[src/rtl/data_mem_ctrl.sv]
// Data-side memory controller: serialises one LSB load/store into byte accesses on a byte-wide RAM.
// Latency: accept at A, read ack at A+n+2, write ack at A+n+1 (n = 1/2/4 bytes); en=0 stretches it.
// Backpressure: single outstanding request; busy_o high outside IDLE, en=0 freezes all state.
module data_mem_ctrl #(
    parameter int ADR_W = 17,
    parameter int DAT_W = 32
) (
    input  logic             clk,
    input  logic             rst,
    input  logic             en,
    input  logic             lsb_en_i,
    input  logic             lsb_rwen_i,
    input  logic [2:0]       lsb_len_i,
    input  logic [ADR_W-1:0] lsb_adr_i,
    input  logic [DAT_W-1:0] lsb_dat_i,
    output logic             lsb_en_o,
    output logic [DAT_W-1:0] lsb_dat_o,
    output logic             busy_o,
    input  logic             rob_br_flag,
    output logic [ADR_W-1:0] ram_adr_o,
    output logic             ram_wr_o,
    output logic [7:0]       ram_dat_o,
    input  logic [7:0]       ram_dat_i
);

    typedef enum logic [1:0] {
        IDLE  = 2'd0,
        READ  = 2'd1,
        WRITE = 2'd2,
        DONE  = 2'd3
    } state_t;

    state_t             state_q, state_d;
    logic [ADR_W-1:0]   base_q, base_d;
    logic [2:0]         nbytes_q, nbytes_d;     // 1, 2 or 4
    logic [DAT_W-1:0]   wdat_q, wdat_d;
    logic [2:0]         iss_q, iss_d;           // bytes issued to the RAM so far
    logic [1:0]         cap_q, cap_d;           // next byte lane to capture
    logic               bus_vld_q, bus_vld_d;   // a read address is on the RAM bus this cycle
    logic               rd_vld_q, rd_vld_d;     // ram_dat_i holds a byte we asked for
    logic [DAT_W-1:0]   rdat_q, rdat_d;
    logic [ADR_W-1:0]   ram_adr_q, ram_adr_d;
    logic               ram_wr_q, ram_wr_d;
    logic [7:0]         ram_dat_q, ram_dat_d;
    logic               lsb_en_q, lsb_en_d;
    logic [2:0]         len_dec;

    // Byte k of the store word (little-endian).
    function automatic logic [7:0] pick_byte(input logic [DAT_W-1:0] d, input logic [1:0] k);
        logic [7:0] b;
        case (k)
            2'd0:    b = d[7:0];
            2'd1:    b = d[15:8];
            2'd2:    b = d[23:16];
            default: b = d[31:24];
        endcase
        return b;
    endfunction

    // Length decode as a byte count; an illegal zero length is treated as a single byte.
    always_comb begin
        len_dec = {lsb_len_i[2],
                   ~lsb_len_i[2] & lsb_len_i[1],
                   ~lsb_len_i[2] & ~lsb_len_i[1] & (lsb_len_i[0] | (lsb_len_i == 3'd0))};
    end

    // State register; en=0 holds everything, reset wins over en.
    always_ff @(posedge clk) begin
        if (rst) begin
            state_q   <= IDLE;
            base_q    <= '0;
            nbytes_q  <= 3'd0;
            wdat_q    <= '0;
            iss_q     <= 3'd0;
            cap_q     <= 2'd0;
            bus_vld_q <= 1'b0;
            rd_vld_q  <= 1'b0;
            rdat_q    <= '0;
            ram_adr_q <= '0;
            ram_wr_q  <= 1'b0;
            ram_dat_q <= 8'd0;
            lsb_en_q  <= 1'b0;
        end else if (en) begin
            state_q   <= state_d;
            base_q    <= base_d;
            nbytes_q  <= nbytes_d;
            wdat_q    <= wdat_d;
            iss_q     <= iss_d;
            cap_q     <= cap_d;
            bus_vld_q <= bus_vld_d;
            rd_vld_q  <= rd_vld_d;
            rdat_q    <= rdat_d;
            ram_adr_q <= ram_adr_d;
            ram_wr_q  <= ram_wr_d;
            ram_dat_q <= ram_dat_d;
            lsb_en_q  <= lsb_en_d;
        end
    end

    // Next-state and registered-output logic for the request sequencer.
    always_comb begin
        state_d   = state_q;
        base_d    = base_q;
        nbytes_d  = nbytes_q;
        wdat_d    = wdat_q;
        iss_d     = iss_q;
        cap_d     = cap_q;
        bus_vld_d = 1'b0;
        rd_vld_d  = 1'b0;
        rdat_d    = rdat_q;
        ram_adr_d = ram_adr_q;
        ram_wr_d  = 1'b0;
        ram_dat_d = ram_dat_q;
        lsb_en_d  = 1'b0;

        case (state_q)
            IDLE: begin
                // A flushed read is dropped; a store is already committed and goes ahead.
                if (lsb_en_i && (lsb_rwen_i || !rob_br_flag)) begin
                    base_d    = lsb_adr_i;
                    nbytes_d  = len_dec;
                    wdat_d    = lsb_dat_i;
                    iss_d     = 3'd1;
                    cap_d     = 2'd0;
                    rdat_d    = '0;
                    ram_adr_d = lsb_adr_i;
                    if (lsb_rwen_i) begin
                        ram_dat_d = lsb_dat_i[7:0];
                        ram_wr_d  = 1'b1;
                        state_d   = WRITE;
                    end else begin
                        bus_vld_d = 1'b1;
                        state_d   = READ;
                    end
                end
            end

            READ: begin
                if (rob_br_flag) begin
                    state_d = IDLE;
                end else begin
                    if (iss_q < nbytes_q) begin
                        ram_adr_d = base_q + ADR_W'(iss_q);
                        iss_d     = iss_q + 3'd1;
                        bus_vld_d = 1'b1;
                    end
                    rd_vld_d = bus_vld_q;
                    if (rd_vld_q) begin
                        case (cap_q)
                            2'd0:    rdat_d[7:0]   = ram_dat_i;
                            2'd1:    rdat_d[15:8]  = ram_dat_i;
                            2'd2:    rdat_d[23:16] = ram_dat_i;
                            default: rdat_d[31:24] = ram_dat_i;
                        endcase
                        cap_d = cap_q + 2'd1;
                        if ({1'b0, cap_q} == nbytes_q - 3'd1) begin
                            state_d  = DONE;
                            lsb_en_d = 1'b1;
                        end
                    end
                end
            end

            WRITE: begin
                if (iss_q < nbytes_q) begin
                    ram_adr_d = base_q + ADR_W'(iss_q);
                    ram_dat_d = pick_byte(wdat_q, iss_q[1:0]);
                    ram_wr_d  = 1'b1;
                    iss_d     = iss_q + 3'd1;
                end else begin
                    state_d  = DONE;
                    lsb_en_d = 1'b1;
                end
            end

            default: begin
                state_d = IDLE;
            end
        endcase
    end

    // Outputs: registered, with en gating the two strobes combinationally.
    always_comb begin
        lsb_en_o  = lsb_en_q & en;
        lsb_dat_o = rdat_q;
        busy_o    = (state_q != IDLE);
        ram_adr_o = ram_adr_q;
        ram_wr_o  = ram_wr_q & en;
        ram_dat_o = ram_dat_q;
    end

endmodule

[config.mk]
export PLATFORM = ihp-sg13g2
export DESIGN_NAME = data_mem_ctrl
export DESIGN_NICKNAME = d
export VERILOG_FILES = /design/src/rtl/data_mem_ctrl.sv
export SDC_FILE = /design/constraint.sdc
export NUM_CORES = 1
export LEC_CHECK = 0
export BUFFER_PORTS_ARGS = -buffer_cell sg13g2_buf_4
export CELL_PAD_IN_SITES_DETAIL_PLACEMENT = 0
export CELL_PAD_IN_SITES_GLOBAL_PLACEMENT = 1
export CORE_MARGIN = 25
export CORE_UTILIZATION = 45
export CTS_BUF_LIST = sg13g2_buf_8 sg13g2_buf_16
export DETAILED_ROUTE_END_ITERATION = 10
export PLACE_DENSITY_LB_ADDON = 0.1
export SLEW_MARGIN = 20
export SYNTH_ARGS = -nofsm -noshare
export SYNTH_HDL_FRONTEND = slang
export SYNTH_SLANG_ARGS = --single-unit
export TNS_END_PERCENT = 1
[constraint.sdc]
create_clock -name clk -period 2.4 [get_ports clk]
set_clock_uncertainty 0.1 [all_clocks]
set_input_delay 0.24 -clock clk [delete_from_list [all_inputs] [get_ports clk]]
set_output_delay 0.24 -clock clk [all_outputs]
set_load 0.01 [all_outputs]
# Word level (Yosys, flattened, before mapping)

Cells that the tools add are included.

$add $sub $neg: 4
Magnitude comparators: 1
Equality and inequality tests: 19
Multiplexer cells: 47
Bitwise gates (word level): 8
Reductions and logical operators: 21

Operators with widths:

| cell                 | number |
|---|---|
| $mux W32             | 3 |
| $pmux W32 S2         | 1 |
| $mux W8              | 7 |
| $mux W17             | 3 |
| $pmux W17 S3         | 1 |
| $pmux W8 S3          | 1 |
| $reduce_and A6 Y1    | 4 |
| $ne A2 B2 Y1 const B | 10 |
| $mux W2              | 9 |
| $add A17 B3 Y17      | 1 |
| $pmux W8 S2          | 1 |
| $reduce_and A5 Y1    | 3 |
| $mux W1              | 12 |
| $mux W3              | 3 |
| $pmux W3 S3          | 1 |
| $eq A2 B1 Y1 const B | 3 |
| $eq A2 B2 Y1 const B | 3 |
| $logic_not A2 Y1     | 3 |
| $ne A3 B3 Y1 const B | 2 |
| $pmux W1 S2          | 3 |
| $pmux W2 S3          | 1 |
| $reduce_bool A2 Y1   | 3 |
| $and A1 B1 Y1        | 5 |
| $pmux W2 S2          | 1 |
| 15 further kinds     | 16 |

Bits in registers: 120
Bits of input ports: 66
Output and inout port bits: 60
Logic and storage cells: 116

# Depth between registers and ports, before layout

Gate-level depths: netlist of run 1.

Depth in word-level cells: 6
Depth in mapped cells: 11
Gate-level depth less buffers: 6

# Least setup slack after synthesis of run 1

Ideal clock, no wire load.

Path type: register to register
Start: reg state_q[0]
End: reg rdat_q[13], in the netlist lsb_dat_o[13]
Library setup time: 117 ps
Arrival: 1168 ps
Required time: 2183 ps
Path slack: 1015 ps
Stages on the path, launching flop included: 11
Buffers on the path: 4
Period minus slack after synthesis: 1385 ps
Cell sequence: dfrbpq_1 > buf_16 > or2_1 > buf_8 > a22oi_1 > buf_4 > nand2b_2 > a21o_1 > buf_4 > mux2_1 > and2_1

Longest elaborated chain between the ends: 3
Elaborated cells between the ends (all ways): 9
Those cells by class: 5 x eq/ne; 1 x mux; 3 x reduce/logical

Ends and longest elaborated chain:

| element                                                             | RTL line | text |
|---|---|---|
| start: declaration                                                  | 33       | `state_t state_q, state_d;` |
| start signal: assignment                                            | 84       | `state_q <= state_d;` |
| $eq A2 B1 Y1 / $logic_not A2 Y1 (equally long branches)             | 116      | `case (state_q)` |
| $ne A2 B2 Y1 (no line) / $reduce_bool A2 Y1 (equally long branches) | --       |  |
| $reduce_and A6 Y1 (no line)                                         | --       |  |
| end signal: assignment                                              | 92       | `rdat_q <= rdat_d;` |
| end: declaration                                                    | 41       | `logic [DAT_W-1:0] rdat_q, rdat_d;` |

Several ways; a longest one is shown, not always the timed one.
A chain may end at the register's enable or synchronous reset.

# Final worst setup path of run 1

Start: in en
End: reg base_q[15]

Longest elaborated chain between the ends: 1

Ends and longest elaborated chain:

| element                     | RTL line | text |
|---|---|---|
| start: declaration          | 10       | `input logic en,` |
| $reduce_and A3 Y1 (no line) | --       |  |
| end signal: assignment      | 85       | `base_q <= base_d;` |
| end: declaration            | 34       | `logic [ADR_W-1:0] base_q, base_d;` |

No other way between the ends.

==> results.ini, run 1 <==
[hold_path]
worst_hold_path_type = input port to register
hold_path_depth = 3

[synth]
synth_xor_area_frac = 0.0240
ys_top_cells_by_count = nand2_1 (155), dfrbpq_1 (120), a21oi_1 (98)
synth_mux_area_frac = 0.0472
netlist_area_um2 = 11500
synth.distinct_cells = 37
yosysTopAreaCell = dfrbpq_1
dominantRegCellSynth = dfrbpq_1
ys_ff_latch = 120
synth_comb_area_leader = simple AND/OR/NAND/NOR gates
synth_most_common_cell = nand2_1
synth-simple-area-share = 0.221
syn_avg_cell_area_um2 = 16.9
yosysSeqAreaShare = 0.512
synth_cells = 681
ys_top_cells_by_area = dfrbpq_1 (51%), nand2_1 (9.8%), a21oi_1 (7.7%), nand2b_1 (2.9%), buf_8 (2.7%)
synth_compound_area_frac = 0.124
synth_top_area_share = 0.512
ys_warn_count = 1

[critical_path]
worstPathRequired_ns = 2.54
rr_startpoint = state_q[1]$_SDFFE_PP0P_
crit_fanout = 8
crit_slowest_cell = dlygate4sd3_1
crit_arrival_ns = 2.34
cp_slowest_stage_delay_ns = 0.38
path_class = input port to register
cp-start-kind = input port
reg2reg_depth = 8
endpoint = base_q[15]$_SDFFE_PP0P_
r2r_end = base_q[15]$_SDFFE_PP0P_
critPathLaunch = en
cp_common_cell = buf_1
crit_chain = dlygate4sd3_1, buf_4, buf_1, and2_1, a22oi_1, or2_1, buf_1, buf_1, nand2_1, a21oi_1, dlygate4sd3_1
worstSetupEndpointType = register
rrSetupSlack_ns = 0.27

[grt]
grt.total_usage = 0.0759
grt-ovfl-total = 0
grt_pass1_wl_um = 39200
grt_max_degree = 17
grt_pass1_vias = 5853
antenna_found_initial = 0

[die]
die_x_um = 210
core_area_um2 = 24600
dieArea_um2 = 44000
rows = 41
taps = 0
initial_core_util = 0.467
die_height_um = 210
ios = 126

[detailed_routing]
drc = 0
wl_um = 24900
ant_nets = 0
drt_iter0_drc = 263
first_pass_iters = 4
drt-wirelength-per-cell_um = 24.1
avgViaCountPerCell = 5.36
num_vias = 5542

[timing]
max_freq_mhz = 456
fin_crit_sh = 0.914
timing.final.crit_period_ns = 2.19
drv_fanout = 1
tns_ns = 0
worst_pin_slew_ns = 0.429
rsz0062_at_grt = no
finalMaxSlewViolations = 0
fin_ws_ns = 0.206
setup_viol = 0
final-hold-violation-count = 0
max-slew-margin-rel = 0.829

[place]
numPortBuffers = 124
dp.final_hpwl_um = 18900
place_ws_ns = 0.454
dp_cells = 923
globalplace.congestion = 0.537

[clock_tree]
cts_root_buf = buf_8
cts_tree = done
htreeDepth = 5
hold_buffers = 53
cts_setup_buffers = 0
cts_buffers = 49
clk_pin_slew_ns = 0.02
clockBufferDepth = 3
cts.sinks = 120
cts-resized-gates = 0
clock_latency_ns = 0.37

[job]
cap_violations = 0

[pwr]
power_density_nw_per_um2 = 393
cellLeakagePower_uw = 0.654
peakVddDrop_mv = 4.51

[final_layout]
insertedDiodeCount = 0
area_growth_pct = 40.9
drive_gt1_frac = 0.176
nets = 1093
final_util = 0.658
stdcell_count = 1033

[run_status]
status = finished with violations
violations = fanout limit

flip-flops by register name, summed over array words and instances (netlist names):
name	cells
ram_wr_q	1
ram_dat_o	8
rd_vld_q	1
wdat_q	32
iss_q	3
cap_q	2
base_q	17
lsb_en_q	1
nbytes_q	3
lsb_dat_o	32
bus_vld_q	1
ram_adr_o	17
state_q	2
cell type report:
cell class	count	area, µm²
multi-input cells	494	4770
fillers	1202	8430
inverters	10	54.4
flip-flops and latches	120	5880
clock inverters	8	43.5
repair buffers	232	3060
tie cells	120	871
clock buffers	49	1500
worst max-delay path: cells and delay by family:
| family | cells | cell delay [ns] |
|---|---|---|
| AO/OA/AOI/OAI | 2 | 0.39 |
| buffers and inverters | 6 | 1.36 |
| AND/OR/NAND/NOR | 3 | 0.35 |
stage by stage:
step	total power (µW)	instance area (µm²)	hold slack, ns
floorplan	3380	12400	0.177
global placement	3530	13800	0.173
detailed placement	3540	13800	0.178
CTS	6380	16200	0.00319
global route	6570	16200	0.0305
finish	6360	16200	0.0230
per-layer routing:
metal / wire length (µm) / vias up / track usage
Metal1: - / 2966 / -
Metal2: 13600 / 2475 / 0.193
Metal3: 10600 / 101 / 0.117
Metal4: 658 / 0 / 0.00186
Metal5: 0 / - / 0
cell families (layout without fill, tap and decap cells):
group	after synthesis	in the layout
AO/OA/AOI/OAI	147	147
XOR/XNOR	19	19
buffers and inverters	66	299
flip-flops	120	120
multiplexers	21	21
other	1	120
AND/OR/NAND/NOR	307	307
placed cells by master, fill, tap and decap left out, types with 4 or more instances in the layout:
cell type / count
xor2_1: 13
nor2_1: 22
nand2b_1: 37
mux4_1: 8
or2_1: 4
nor2b_1: 15
buf_4: 124
a21o_1: 5
xnor2_1: 6
buf_16: 16
nand2_1: 155
nand3_1: 5
tiehi: 120
a22oi_1: 18
dlygate4sd3_1: 53
inv_1: 18
a21oi_1: 98
and2_1: 32
nor3_1: 17
buf_1: 55
buf_8: 33
a221oi_1: 6
dfrbpq_1: 120
mux2_1: 12
o21ai_1: 19
how the worst min path moves through the flow:
stage / start / to / slack, ns
2_1_floorplan: wdat_q[10]$_SDFFE_PP0P_ / wdat_q[10]$_SDFFE_PP0P_ / 0.18
3_3_place_gp: ram_adr_o[8]$_SDFFE_PP0P_ / ram_adr_o[8]$_SDFFE_PP0P_ / 0.17
3_5_place_dp: ram_adr_o[8]$_SDFFE_PP0P_ / ram_adr_o[8]$_SDFFE_PP0P_ / 0.18
4_1_cts: lsb_adr_i[15] / ram_adr_o[15]$_SDFFE_PP0P_ / 0.003
5_1_grt: lsb_adr_i[15] / ram_adr_o[15]$_SDFFE_PP0P_ / 0.03
6_report: lsb_adr_i[15] / ram_adr_o[15]$_SDFFE_PP0P_ / 0.02
power by group:
part	switching (µW)	internal (µW)	total [µW]
registers	56.6	2880	2930
logic	311	336	648
clock network	801	1980	2780
Note: power is estimated with default switching activity, not from simulation.
==> run 2, diff against run 1 <==
--- a/config.mk
+++ b/config.mk
@@ -8,12 +8,12 @@
 export BUFFER_PORTS_ARGS = -buffer_cell sg13g2_buf_4
 export CELL_PAD_IN_SITES_DETAIL_PLACEMENT = 0
 export CELL_PAD_IN_SITES_GLOBAL_PLACEMENT = 1
-export CORE_MARGIN = 25
+export CORE_MARGIN = 20
 export CORE_UTILIZATION = 45
 export CTS_BUF_LIST = sg13g2_buf_8 sg13g2_buf_16
 export DETAILED_ROUTE_END_ITERATION = 10
 export PLACE_DENSITY_LB_ADDON = 0.1
-export SLEW_MARGIN = 20
+export SLEW_MARGIN = 10
 export SYNTH_ARGS = -nofsm -noshare
 export SYNTH_HDL_FRONTEND = slang
 export SYNTH_SLANG_ARGS = --single-unit
==> run 2 against run 1 <==
  * The flow still finishes with violations (fanout limit)
  * Via count decreased by 0.56%
  * Cell count increased by 0.29%
  * Critical path depth decreased by 4
  * Setup slack improved by 0.42 ns
  * Power decreased by 0.30%
  * Register-to-register slack gained 0.35 ns
==> results.ini, run 2 (synthesized netlist as in run 1, its figures left out) <==
[final_layout]
num-fill-cells = 1218  ; +1.3%
layout_common_cells = nand2_1 (155), buf_4 (124), dfrbpq_1 (120), tiehi (120), a21oi_1 (98)
nets = 1096  ; +0.27%
drive_gt1_frac = 0.178  ; +0.00142
area_growth_pct = 41.1
insertedDiodeCount = 0  ; unchanged
final_util = 0.656  ; -0.00132
final_common_cell = nand2_1

[detailed_routing]
top_layer_used = Metal5
drt_iter0_drc = 297  ; +13%
drt-wirelength-per-cell_um = 23.2  ; -3.8%
first_pass_iters = 4  ; unchanged
wl_metal2_um = 13200  ; -2.9%
avgViaCountPerCell = 5.32  ; -0.85%
dr_wl_metal3_um = 10300  ; -3.1%
drc = 0  ; unchanged
num_vias = 5511  ; -0.56%
ant_nets = 0  ; unchanged
metal4WireLength_um = 489  ; -26%
wl_um = 24000  ; -3.5%

[grt]
grt_pass1_wl_um = 38100  ; -3.0%
grt.total_usage = 0.0824  ; +0.00652
grt-ovfl-total = 0  ; unchanged
grt_max_degree = 17  ; unchanged
antenna_found_initial = 0  ; unchanged
grt_pass1_vias = 5802  ; -0.87%

[clock_tree]
cts-resized-gates = 0  ; unchanged
cts_buffers = 49  ; unchanged
htreeDepth = 5  ; unchanged
clockBufferDepth = 3  ; unchanged
clock_latency_ns = 0.37  ; about the same
cts.sinks = 120  ; unchanged
cts_tree = done
cts_root_buf = buf_8
clk_pin_slew_ns = 0.02  ; about the same

[critical_path]
reg2reg_depth = 7  ; -1
worstSetupEndpointType = register
crit_arrival_ns = 1.92  ; -0.42 ns
worstPathRequired_ns = 2.54  ; about the same
rrSetupSlack_ns = 0.62  ; +0.35 ns
path_class = register to register
r2r_end = ram_adr_o[5]$_SDFFE_PP0P_
crit_fanout = 8  ; unchanged
rr_startpoint = state_q[1]$_SDFFE_PP0P_
cp-start-kind = register

[place]
place_ws_ns = 0.598  ; +0.144 ns
numPortBuffers = 124  ; unchanged
dp.final_hpwl_um = 18500  ; -2.1%
globalplace.congestion = 0.541  ; +0.63%

[hold_path]
hold_start = rob_br_flag
worst_hold_path_type = input port to register
min_to = rd_vld_q$_SDFFE_PP0P_
hold_path_depth = 4  ; +1

[timing]
max-slew-margin-rel = 0.828  ; -0.00124
max_freq_mhz = 562  ; +23%
fin_ws_ns = 0.622  ; +0.416 ns
final-hold-violation-count = 0  ; unchanged
timing.final.crit_period_ns = 1.78  ; -0.416 ns
rsz0062_at_grt = no
fin_crit_sh = 0.741  ; -0.173
drv_fanout = 1  ; unchanged
tns_ns = 0  ; unchanged
finalMaxSlewViolations = 0  ; unchanged
worst_pin_slew_ns = 0.432  ; +0.00312 ns
setup_viol = 0  ; unchanged

[pwr]
power_density_nw_per_um2 = 391  ; -0.40%
peakVddDrop_mv = 10.5  ; +130%
cellLeakagePower_uw = 0.657  ; +0.51%

[run_status]
status = finished with violations
violations = fanout limit

[job]
cap_violations = 0  ; unchanged

[die]
die_x_um = 200  ; -4.8%
ios = 126  ; unchanged
die_height_um = 200  ; -4.8%
core_area_um2 = 24700  ; +0.30%
rows = 41  ; unchanged
initial_core_util = 0.465  ; -0.00141
dieArea_um2 = 39900  ; -9.3%
taps = 0  ; unchanged

-- run 2: changes by cell type in the layout (fill, tap and decap cells not counted), sizes merged --
cell,delta
buf,+4
dlygate4sd3,-1
-- run 2: area by class of cell --
type | instances | area [µm²] | share of cell area
inverter | 10 | 54.4 | 0.00336
multi-input combinational | 494 | 4770 | 0.295
sequential | 120 | 5880 | 0.363
clock buffer | 49 | 1500 | 0.0928
tie | 120 | 871 | 0.0537
timing repair buffer | 235 | 3080 | 0.190
clock inverter | 8 | 43.5 | 0.00269
-- run 2: per-layer routing --
metal / vias to the layer above / track usage
Metal5: - / 0
Metal4: 2 / 0
Metal3: 86 / 0.127
Metal2: 2447 / 0.212
Metal1: 2976 / -
-- run 2: per-stage QoR --
stage	power, µW	hold slack (ns)	cells	area (µm²)
after floorplan	3380	0.177	800	12400
after global placement	3540	0.173	927	13800
after detailed placement	3550	0.176	927	13800
after CTS	6390	0.0388	1036	16200
after global routing	6570	0.0161	1036	16200
final	6340	0.0514	1036	16200
-- run 2: worst max-delay path by stage --
stage / start / endpoint / slack (ns) / cells after the start
detailed placement: state_q[1]$_SDFFE_PP0P_ / nbytes_q[1]$_SDFFE_PP0P_ / 0.60 / 7
global route: state_q[1]$_SDFFE_PP0P_ / nbytes_q[1]$_SDFFE_PP0P_ / 0.39 / 7
finish: state_q[1]$_SDFFE_PP0P_ / ram_adr_o[5]$_SDFFE_PP0P_ / 0.62 / 7
CTS: state_q[1]$_SDFFE_PP0P_ / nbytes_q[1]$_SDFFE_PP0P_ / 0.57 / 7
floorplan: state_q[0]$_SDFFE_PP0P_ / lsb_dat_o[13]$_SDFFE_PP0P_ / 1.02 / 10
global placement: state_q[1]$_SDFFE_PP0P_ / nbytes_q[1]$_SDFFE_PP0P_ / 0.60 / 7
-- run 2: what timing repair did --
item | in CTS | in global routing
hold buffers | 52 | 0
hold endpoints to repair | 66 | 0
setup buffers | 0 | 0
-- run 2: worst max-delay path: stages (launching register included) --
cell      delay, ns
dfrbpq_1       0.24
or2_1          0.17
a22oi_1        0.24
nor2_2         0.25
buf_1          0.24
buf_1          0.20
a22oi_1        0.11
a21oi_1        0.09
-- run 2: power by group --
| group | internal [µW] | switching (µW) |
|---|---|---|
| clock | 1980 | 784 |
| combinational | 338 | 309 |
| sequential | 2880 | 54.0 |
| total | 5200 | 1150 |
==> run 3, diff against run 2 <==
--- a/config.mk
+++ b/config.mk
@@ -5,11 +5,12 @@
 export SDC_FILE = /design/constraint.sdc
 export NUM_CORES = 1
 export LEC_CHECK = 0
+export ABC_AREA = 1
 export BUFFER_PORTS_ARGS = -buffer_cell sg13g2_buf_4
 export CELL_PAD_IN_SITES_DETAIL_PLACEMENT = 0
 export CELL_PAD_IN_SITES_GLOBAL_PLACEMENT = 1
 export CORE_MARGIN = 20
-export CORE_UTILIZATION = 45
+export CORE_UTILIZATION = 43
 export CTS_BUF_LIST = sg13g2_buf_8 sg13g2_buf_16
 export DETAILED_ROUTE_END_ITERATION = 10
 export PLACE_DENSITY_LB_ADDON = 0.1
==> constraint.sdc (replaced) <==
create_clock -name clk -period 1.7 [get_ports clk]
set_clock_uncertainty 0.1 [all_clocks]
set_input_delay 0.17 -clock clk [delete_from_list [all_inputs] [get_ports clk]]
set_output_delay 0.17 -clock clk [all_outputs]
set_load 0.01 [all_outputs]
==> run 3 against run 2 <==
  * The run ends with fanout limit, setup timing unresolved
  * Power increased by 50%
  * Cell count is 3.0% higher
  * Highest routed layer is now Metal4
  * Sequential share of layout area is 0.44 points higher
  * First-iteration DRC count down 13%
==> results.ini, run 3 <==
[timing]
fin_ws_ns = -0.117  ; -0.739 ns
rsz0062_at_grt = yes
max-slew-margin-rel = 0.907  ; +0.0792
tns_ns = -0.376  ; -0.376 ns
setup_viol = 4  ; +4
holdWs_ns = 0.0264  ; -0.0250 ns
drv_fanout = 1  ; unchanged
timing.final.crit_period_ns = 1.82  ; +0.0392 ns
fin_crit_sh = 1.07  ; +0.328
worst_pin_slew_ns = 0.233  ; -0.199 ns
max_freq_mhz = 550  ; -2.2%
finalMaxSlewViolations = 0  ; unchanged
final-hold-violation-count = 0  ; unchanged

[grt]
grt.total_usage = 0.0851  ; +0.00266
grt-ovfl-total = 0  ; unchanged
grt_pass1_vias = 5922  ; +2.1%
grt_max_degree = 17  ; unchanged
grt_pass1_wl_um = 38000  ; -0.17%
antenna_found_initial = 0  ; unchanged

[detailed_routing]
first_pass_iters = 4  ; unchanged
drc = 0  ; unchanged
num_vias = 5647  ; +2.5%
metal4WireLength_um = 486  ; -0.61%
top_layer_used = Metal4
avgViaCountPerCell = 5.29  ; -0.51%
ant_nets = 0  ; unchanged
drt_iter0_drc = 258  ; -13%
wl_um = 24200  ; +0.86%
wl_metal2_um = 13300  ; +0.31%
dr_wl_metal3_um = 10500  ; +1.7%
drt-wirelength-per-cell_um = 22.7  ; -2.1%

[clock_tree]
cts_tree = done
cts.sinks = 120  ; unchanged
clock_latency_ns = 0.37  ; about the same
cts_root_buf = buf_8
clk_pin_slew_ns = 0.02  ; about the same
cts_buffers = 49  ; unchanged
htreeDepth = 5  ; unchanged
clockBufferDepth = 3  ; unchanged

[critical_path]
worstPathRequired_ns = 1.85  ; -0.69 ns
path_class = register to register
crit_fanout = 3  ; -5
worstSetupEndpointType = register
cp-start-kind = register
crit_arrival_ns = 1.96  ; +0.04 ns

[pwr]
p_switching_uw = 1860  ; +62%
cellLeakagePower_uw = 0.596  ; -9.2%
power_density_nw_per_um2 = 593  ; +52%
p_sw_frac = 0.196  ; +0.0148
fin_total_pwr_uw = 9500  ; +50%
p_clk_frac = 0.411  ; -0.025
p_int_uw = 7640  ; +47%
combPwrFrac = 0.124  ; +0.022
p_seq_frac = 0.465  ; +0.003
peakVddDrop_mv = 23.8  ; +130%

[synth]
ys_ff_latch = 120  ; unchanged
ys_warn_count = 1  ; unchanged
ys_top_cells_by_area = dfrbpq_1 (56%), a21oi_1 (11%), o21ai_1 (8.7%), inv_1 (5.5%), a22oi_1 (3.5%)
synth.distinct_cells = 26  ; -30%
yosysTopAreaCell = dfrbpq_1
synth_top_area_share = 0.565  ; +0.0531
yosysSeqAreaShare = 0.565  ; +0.0531
ys_top_cells_by_count = a21oi_1 (130), dfrbpq_1 (120), inv_1 (106)
netlist_area_um2 = 10400  ; -9.4%
dominantRegCellSynth = dfrbpq_1
synth_cells = 668  ; -1.9%
synth_most_common_cell = a21oi_1
syn_avg_cell_area_um2 = 15.6  ; -7.6%

[die]
die_height_um = 196  ; -2.1%
taps = 0  ; unchanged
die_x_um = 196  ; -2.1%
dieArea_um2 = 38200  ; -4.2%
rows = 40  ; -2.4%
ios = 126  ; unchanged
core_area_um2 = 23400  ; -5.1%
initial_core_util = 0.444  ; -0.0211

[final_layout]
postLayoutCellArea_um2 = 16000  ; -1.2%
drive_gt1_frac = 0.199  ; +0.0211
nets = 1127  ; +2.8%
insertedDiodeCount = 0  ; unchanged
area_growth_pct = 53.8
final_common_cell = buf_4
layout_common_cells = buf_4 (133), a21oi_1 (128), dfrbpq_1 (120), tiehi (120), inv_1 (114)

[run_status]
violations = fanout limit, setup timing
status = finished with violations

[place]
numPortBuffers = 124  ; unchanged
globalplace.congestion = 0.584  ; +8.0%
place_ws_ns = -0.0318  ; -0.630 ns
placed_area_um2 = 13400  ; -3.1%
dp.final_hpwl_um = 18300  ; -1.2%

[hold_path]
worst_hold_path_type = input port to register

[job]
cap_violations = 0  ; unchanged

[run 3: cell type report]
| type | instances | area [µm²] |
|---|---|---|
| tie | 120 | 871 |
| clock inverter | 8 | 43.5 |
| sequential | 120 | 5880 |
| clock buffer | 49 | 1500 |
| fill | 1129 | 7430 |
| inverter | 106 | 577 |
| multi-input combinational | 404 | 3680 |
| timing repair buffer | 260 | 3460 |
[run 3: repair_timing]
action	4_1_cts	5_1_grt
setup buffers	0	2
endpoints found under the setup margin	3	59
hold endpoints to repair	89	4
resized for setup	1	22
pin swaps	0	3
hold buffers	58	1
[run 3: cell families (layout without fill, tap and decap cells)]
| logic type | count (synthesis) | in the layout | synth area share |
|---|---|---|---|
| xor gates and xnor gates | 3 | 3 | 0.00418 |
| AOI/OAI and AO/OA | 269 | 269 | 0.243 |
| other | 1 | 120 | 0.000697 |
| buffers and inverters | 143 | 423 | 0.0837 |
| and+or+nand+nor | 132 | 132 | 0.104 |
| DFF | 120 | 120 | 0.565 |
[run 3: final timing paths]
check,to,slack [ns],depth (start not counted),startpoint
max,ram_adr_o[16]$_SDFFE_PP0P_,-0.12,12,base_q[0]$_SDFFE_PP0P_
min reg2reg,lsb_dat_o[2]$_SDFFE_PP0P_,0.19,2,lsb_dat_o[2]$_SDFFE_PP0P_
min,lsb_dat_o[16]$_SDFFE_PP0P_,0.03,4,ram_dat_i[0]
max reg2reg,ram_adr_o[16]$_SDFFE_PP0P_,-0.12,12,base_q[0]$_SDFFE_PP0P_
[run 3: power groups by stage]
| stage | Combinational (µW) | Clock, µW | Sequential [µW] |
|---|---|---|---|
| 2_1_floorplan | 531 | 0 | 4430 |
| 3_3_place_gp | 1040 | 0 | 4430 |
| 3_5_place_dp | 1060 | 0 | 4440 |
| 4_1_cts | 1150 | 3940 | 4420 |
| 5_1_grt | 1300 | 4090 | 4440 |
| 6_report | 1180 | 3900 | 4420 |
[run 3: worst max-delay path, stage by stage, from the launching register on]
cell	delay [ns]
dfrbpq_1	0.19
nand2_2	0.06
o21ai_1	0.15
nand2_2	0.10
nand2_2	0.04
nand4_1	0.14
nor3_2	0.12
nand4_1	0.20
nor3_2	0.19
nand4_1	0.18
nand2_1	0.06
nand3_1	0.10
a21oi_2	0.07
[run 3: layer usage]
metal   GRT usage  up-vias
Metal1          -     3026
Metal2      0.216     2532
Metal3      0.133       89
Metal4          0        0
Metal5          0        -
[run 3: per-stage QoR]
step           cells   util
6_report        1067  0.683
5_1_grt         1067  0.683
4_1_cts         1064  0.678
3_5_place_dp     949  0.571
3_3_place_gp     949  0.571
2_1_floorplan    787      -
